## src/rtl/xbar_arbiter.sv

```systemverilog
// Round-robin arbiter for one crossbar slave port.
// A master that wins the slave keeps it for a whole packet (until the beat
// carrying last is accepted). On release the next owner is chosen in the same
// cycle, so back-to-back packets from different masters incur no idle cycle.
// All outputs are registered; nothing from req_i reaches an output combinationally.
module xbar_arbiter #(
  parameter int S_DATA_COUNT = 2,
  localparam int IDX_WIDTH = (S_DATA_COUNT > 1) ? $clog2(S_DATA_COUNT) : 1
) (
  input  logic                    clk,
  input  logic                    rst,
  input  logic [S_DATA_COUNT-1:0] req_i,
  input  logic                    valid_i,
  input  logic                    ready_i,
  input  logic                    last_i,
  output logic [S_DATA_COUNT-1:0] grant_o,
  output logic [IDX_WIDTH-1:0]    grant_idx_o,
  output logic                    grant_valid_o
);

  typedef enum logic {
    IDLE   = 1'b0,
    LOCKED = 1'b1
  } state_t;

  state_t                  state_reg, state_next;
  logic [IDX_WIDTH-1:0]    ptr_reg, ptr_next;
  logic [S_DATA_COUNT-1:0] grant_reg, grant_next;
  logic [IDX_WIDTH-1:0]    idx_reg, idx_next;
  logic                    grant_valid_reg, grant_valid_next;

  logic                    sel_found;
  logic [IDX_WIDTH-1:0]    sel_idx;
  logic [IDX_WIDTH-1:0]    sel_ptr_next;
  logic [S_DATA_COUNT-1:0] sel_onehot;
  logic                    hs;
  logic                    rel;
  int                      cand;
  logic [IDX_WIDTH-1:0]    cand_idx;

  // Beat accepted by the slave, and the beat that ends the packet.
  assign hs  = grant_valid_reg & valid_i & ready_i;
  assign rel = hs & last_i;

  // Cyclic search from ptr: scan offsets from highest to lowest so that the
  // smallest offset (highest priority) is the last one to overwrite sel_idx.
  always_comb begin
    sel_found = 1'b0;
    sel_idx   = '0;
    cand      = 0;
    cand_idx  = '0;
    for (int k = S_DATA_COUNT - 1; k >= 0; k--) begin
      cand = int'(ptr_reg) + k;
      if (cand >= S_DATA_COUNT) begin
        cand = cand - S_DATA_COUNT;
      end
      cand_idx = cand[IDX_WIDTH-1:0];
      if (req_i[cand_idx]) begin
        sel_found = 1'b1;
        sel_idx   = cand_idx;
      end
    end
  end

  // The winner gets lowest priority next time: pointer moves just past it.
  assign sel_ptr_next = (sel_idx == IDX_WIDTH'(S_DATA_COUNT - 1)) ? '0
                                                                   : sel_idx + IDX_WIDTH'(1);

  // One-hot decode of the selected index.
  for (genvar gi = 0; gi < S_DATA_COUNT; gi++) begin : g_onehot
    assign sel_onehot[gi] = sel_found && (sel_idx == IDX_WIDTH'(gi));
  end

  // Next-state and next-grant logic; a grant only changes from IDLE or on release.
  always_comb begin
    state_next       = state_reg;
    ptr_next         = ptr_reg;
    grant_next       = grant_reg;
    idx_next         = idx_reg;
    grant_valid_next = grant_valid_reg;
    if ((state_reg == IDLE) || rel) begin
      if (sel_found) begin
        state_next       = LOCKED;
        ptr_next         = sel_ptr_next;
        grant_next       = sel_onehot;
        idx_next         = sel_idx;
        grant_valid_next = 1'b1;
      end else begin
        state_next       = IDLE;
        grant_next       = '0;
        idx_next         = '0;
        grant_valid_next = 1'b0;
      end
    end
  end

  // State and output registers with synchronous reset taking priority.
  always_ff @(posedge clk) begin
    if (rst) begin
      state_reg       <= IDLE;
      ptr_reg         <= '0;
      grant_reg       <= '0;
      idx_reg         <= '0;
      grant_valid_reg <= 1'b0;
    end else begin
      state_reg       <= state_next;
      ptr_reg         <= ptr_next;
      grant_reg       <= grant_next;
      idx_reg         <= idx_next;
      grant_valid_reg <= grant_valid_next;
    end
  end

  assign grant_o       = grant_reg;
  assign grant_idx_o   = idx_reg;
  assign grant_valid_o = grant_valid_reg;

endmodule

```

## config.mk

```make
export PLATFORM = ihp-sg13g2
export DESIGN_NAME = xbar_arbiter
export DESIGN_NICKNAME = d
export VERILOG_FILES = /design/src/rtl/xbar_arbiter.sv
export SDC_FILE = /design/constraint.sdc
export NUM_CORES = 1
export LEC_CHECK = 0
export BUFFER_PORTS_ARGS = -buffer_cell sg13g2_buf_4
export CAP_MARGIN = 20
export CELL_PAD_IN_SITES_DETAIL_PLACEMENT = 0
export CELL_PAD_IN_SITES_GLOBAL_PLACEMENT = 1
export CORE_AREA = 20 20 83 86
export CTS_BUF_LIST = sg13g2_buf_4 sg13g2_buf_8 sg13g2_buf_16
export CTS_CLUSTER_SIZE = 7
export DETAILED_ROUTE_END_ITERATION = 8
export DIE_AREA = 0 0 103 106
export PLACE_DENSITY_LB_ADDON = 0.3
export RECOVER_POWER = 50
export SYNTH_ARGS = -nofsm -noshare
export SYNTH_HDL_FRONTEND = slang
export SYNTH_SLANG_ARGS = --single-unit
```

## constraint.sdc

```tcl
create_clock -name clk -period 0.8 [get_ports clk]
set_input_delay 0.08 -clock clk [delete_from_list [all_inputs] [get_ports clk]]
set_output_delay 0.08 -clock clk [all_outputs]
set_load 0.02 [all_outputs]
```

==> impl_results.rst <==
.. list-table::
   :header-rows: 1

   * - Metric
     - Value
   * - Category of the critical setup timing path
     - reg2reg
   * - VDD IR-drop max
     - 9866 µV
   * - Hold Path Class
     - in2reg
   * - Clock latency on the worst-skew pair
     - 0.16 ns
   * - Shortest period the worst path allows
     - 0.6289 ns
   * - WP buf/inv
     - 0
   * - Io pins
     - 11
   * - Number of distinct library cell variants in the gate-level netlist after synthesis
     - 15
   * - Detailed Route WL
     - 928 µm
   * - Final setup violation count
     - 0
   * - TritonCTS sink count
     - 4
   * - Antenna Violating Nets Remaining
     - 0
   * - Setup Skew
     - 0.003590 ns
   * - Per-cell routed wire length
     - between 20 and 25 µm
   * - Flop2flop setup slack
     - roughly 0.17 ns
   * - Largest stage delay, worst path
     - 0.22 ns
   * - Synthesis Warnings
     - 1
   * - Row count
     - 16
   * - Remaining global-route overflow
     - 0
   * - Period Utilization, post-route
     - between 70 and 80%
   * - Worst hold margin
     - 0.05960 ns
   * - Via-per-instance ratio
     - 4.952
   * - Clock-pin transition on the worst setup and hold timing paths
     - 0.03 ns
   * - Ordered list of cells on the worst path
     - and2_2 -> mux2_1
   * - Final nets
     - 51
   * - Type of element capturing the critical path
     - flop
   * - Fillers
     - around 290
   * - Netlist area before placement
     - about 400 µm²
   * - Fraction of final layout cells with drive strength greater than 1
     - 28.57%
   * - Cell family with the largest share of critical-path delay
     - flip-flops
   * - Largest net degree at the start of global routing
     - 6
   * - Leakage power
     - 199.6 nW
   * - Starting density of the core
     - 10.43%
   * - Number of buffers inserted by hold repair at cts
     - 0
   * - Number of clock buffers inserted by TritonCTS
     - 3
   * - Number of synthesized register bits
     - 4
   * - Core Area
     - 3774 µm²
   * - Per-instance average area after synthesis
     - 15.14 µm²
   * - Ratio of total power to cell area
     - between 900 and 1000 nW/µm²
   * - Arr. time, crit path
     - between 0.6 and 0.7 ns
   * - Max-slew headroom at the worst pin
     - a little over nine tenths
   * - Result of the run
     - completed
   * - Most frequent cells in the layout
     - buf_4 (11), dfrbpq_1 (4), tiehi (4)
   * - CTS tree
     - done
   * - Tap Count
     - 0
   * - Max-slew violations
     - 0
   * - Fmax achieved
     - ~1600 MHz
   * - Diodes inserted
     - 0
   * - Slowest cell on the critical path
     - dfrbpq_1
   * - Post-Syn Instances
     - 26
   * - Hold violation count in the final report
     - 0
   * - Port Buffer Count
     - 10
   * - Number of cells upsized or downsized after cts
     - 0
   * - Height of the die
     - 106 µm
   * - Data required time at the worst endpoint
     - 0.84 ns
   * - Die Span X
     - ~100 µm
   * - Sequential area share after synthesis
     - 49.77%
   * - Number of buffers between clock root and the deepest sink
     - 2
   * - Floorplan die area
     - 10920 µm²
   * - Commonest non-fill, non-tap cell in the layout
     - buf_4
   * - Detailed-router iteration count before antenna repair
     - 2
   * - H-tree lvl count
     - 1
   * - Initial detailed-routing violation count
     - 16
   * - Unrepaired setup endpoints after global routing
     - no
   * - Routability-driven placement congestion ratio
     - around 0.51
   * - Antenna violations before repair
     - 0
   * - Startpoint type of the worst setup path
     - flop
   * - First-pass GRT wire length
     - 1382 µm
   * - Tot GR Track Use
     - 1.406%
   * - Setup repair bufs after CTS
     - 0
   * - Post-route setup TNS
     - 0 ns
   * - Transition at the pin with the smallest max-transition slack
     - 0.09920 ns
   * - Vias in the first global route
     - between 150 and 200
   * - Max Cap Viol
     - 0
   * - Root cell of the clock tree
     - buf_4
   * - # DRC
     - 0
   * - Layout overhead on the synthesized area
     - 49.77%
   * - Via count
     - ~210
   * - Max-fanout violation count
     - 0
   * - Maximum fanout encountered on the critical timing path
     - 5
   * - Estimated wirelength of the detail-placed design
     - 773.6 µm
[through the flow]
stage	worst slack (ns)	std cells	util [%]	instance area (µm²)	power (mW)
after global placement	0.1582	39	14.86	560.7	0.3696
after global routing	0.1190	42	15.63	589.7	0.5856
after CTS	0.1689	42	16.01	604.2	0.5647
final	0.1711	42	15.63	589.7	0.5554
after floorplan	0.1435	29	-	415.5	0.3267
after detailed placement	0.1745	39	14.86	560.7	0.3678
[area by class of cell]
type	count	area, µm²	share of cell area (%)
tie	4	29.03	4.923
timing repair buffer	11	137.9	23.38
inverter	2	10.89	1.846
multi-input combinational	18	172.4	29.23
clock buffer	3	43.55	7.385
sequential	4	196.0	33.23
[per-layer routing]
layer | part of all wire [%] | global-route usage, % | routed length (µm)
Metal4 | 0 | 0 | 0
Metal2 | 40 | 2.391 | 374
Metal3 | 60 | 3.094 | 553
Metal5 | 0 | 0 | 0
[power breakdown]
part | switching (mW) | total (mW) | internal [mW]
Sequential | 0.00650 | 0.294 | 0.287
Combinational | 0.0309 | 0.0664 | 0.0355
Clock | 0.0590 | 0.195 | 0.136
Total | 0.0964 | 0.555 | 0.459
[cells by family after synthesis]
kind of cell,synth area share [%]
and+or+nand+nor,32.26
DFF,49.77
muxes,4.608
AOI/OAI and AO/OA,6.912
buffers and inverters,4.608
other,1.843
[cells in the mapped netlist]
library cell  number  area share, %
a21oi_1            1            2.3
and2_2             1            2.8
buf_1              1            1.8
dfrbpq_1           4             50
inv_1              2            2.8
mux2_1             1            4.6
nand2_1            3            5.5
nand2b_1           1            2.3
nand3_1            2            4.6
nand4_1            3            8.3
nor2_1             1            1.8
nor2b_1            2            4.6
nor3_1             1            2.3
o21ai_1            2            4.6
tiehi              1            1.8
[worst paths after layout]
path / start / endpoint / cells after the start
hold reg to reg: grant_o[0] / grant_o[0] / 2
setup / recovery: grant_valid_o / grant_idx_o / 2
hold / removal: rst / grant_valid_o / 2
setup reg to reg: grant_valid_o / grant_idx_o / 2
No activity file was read; power rests on OpenSTA's default activity.
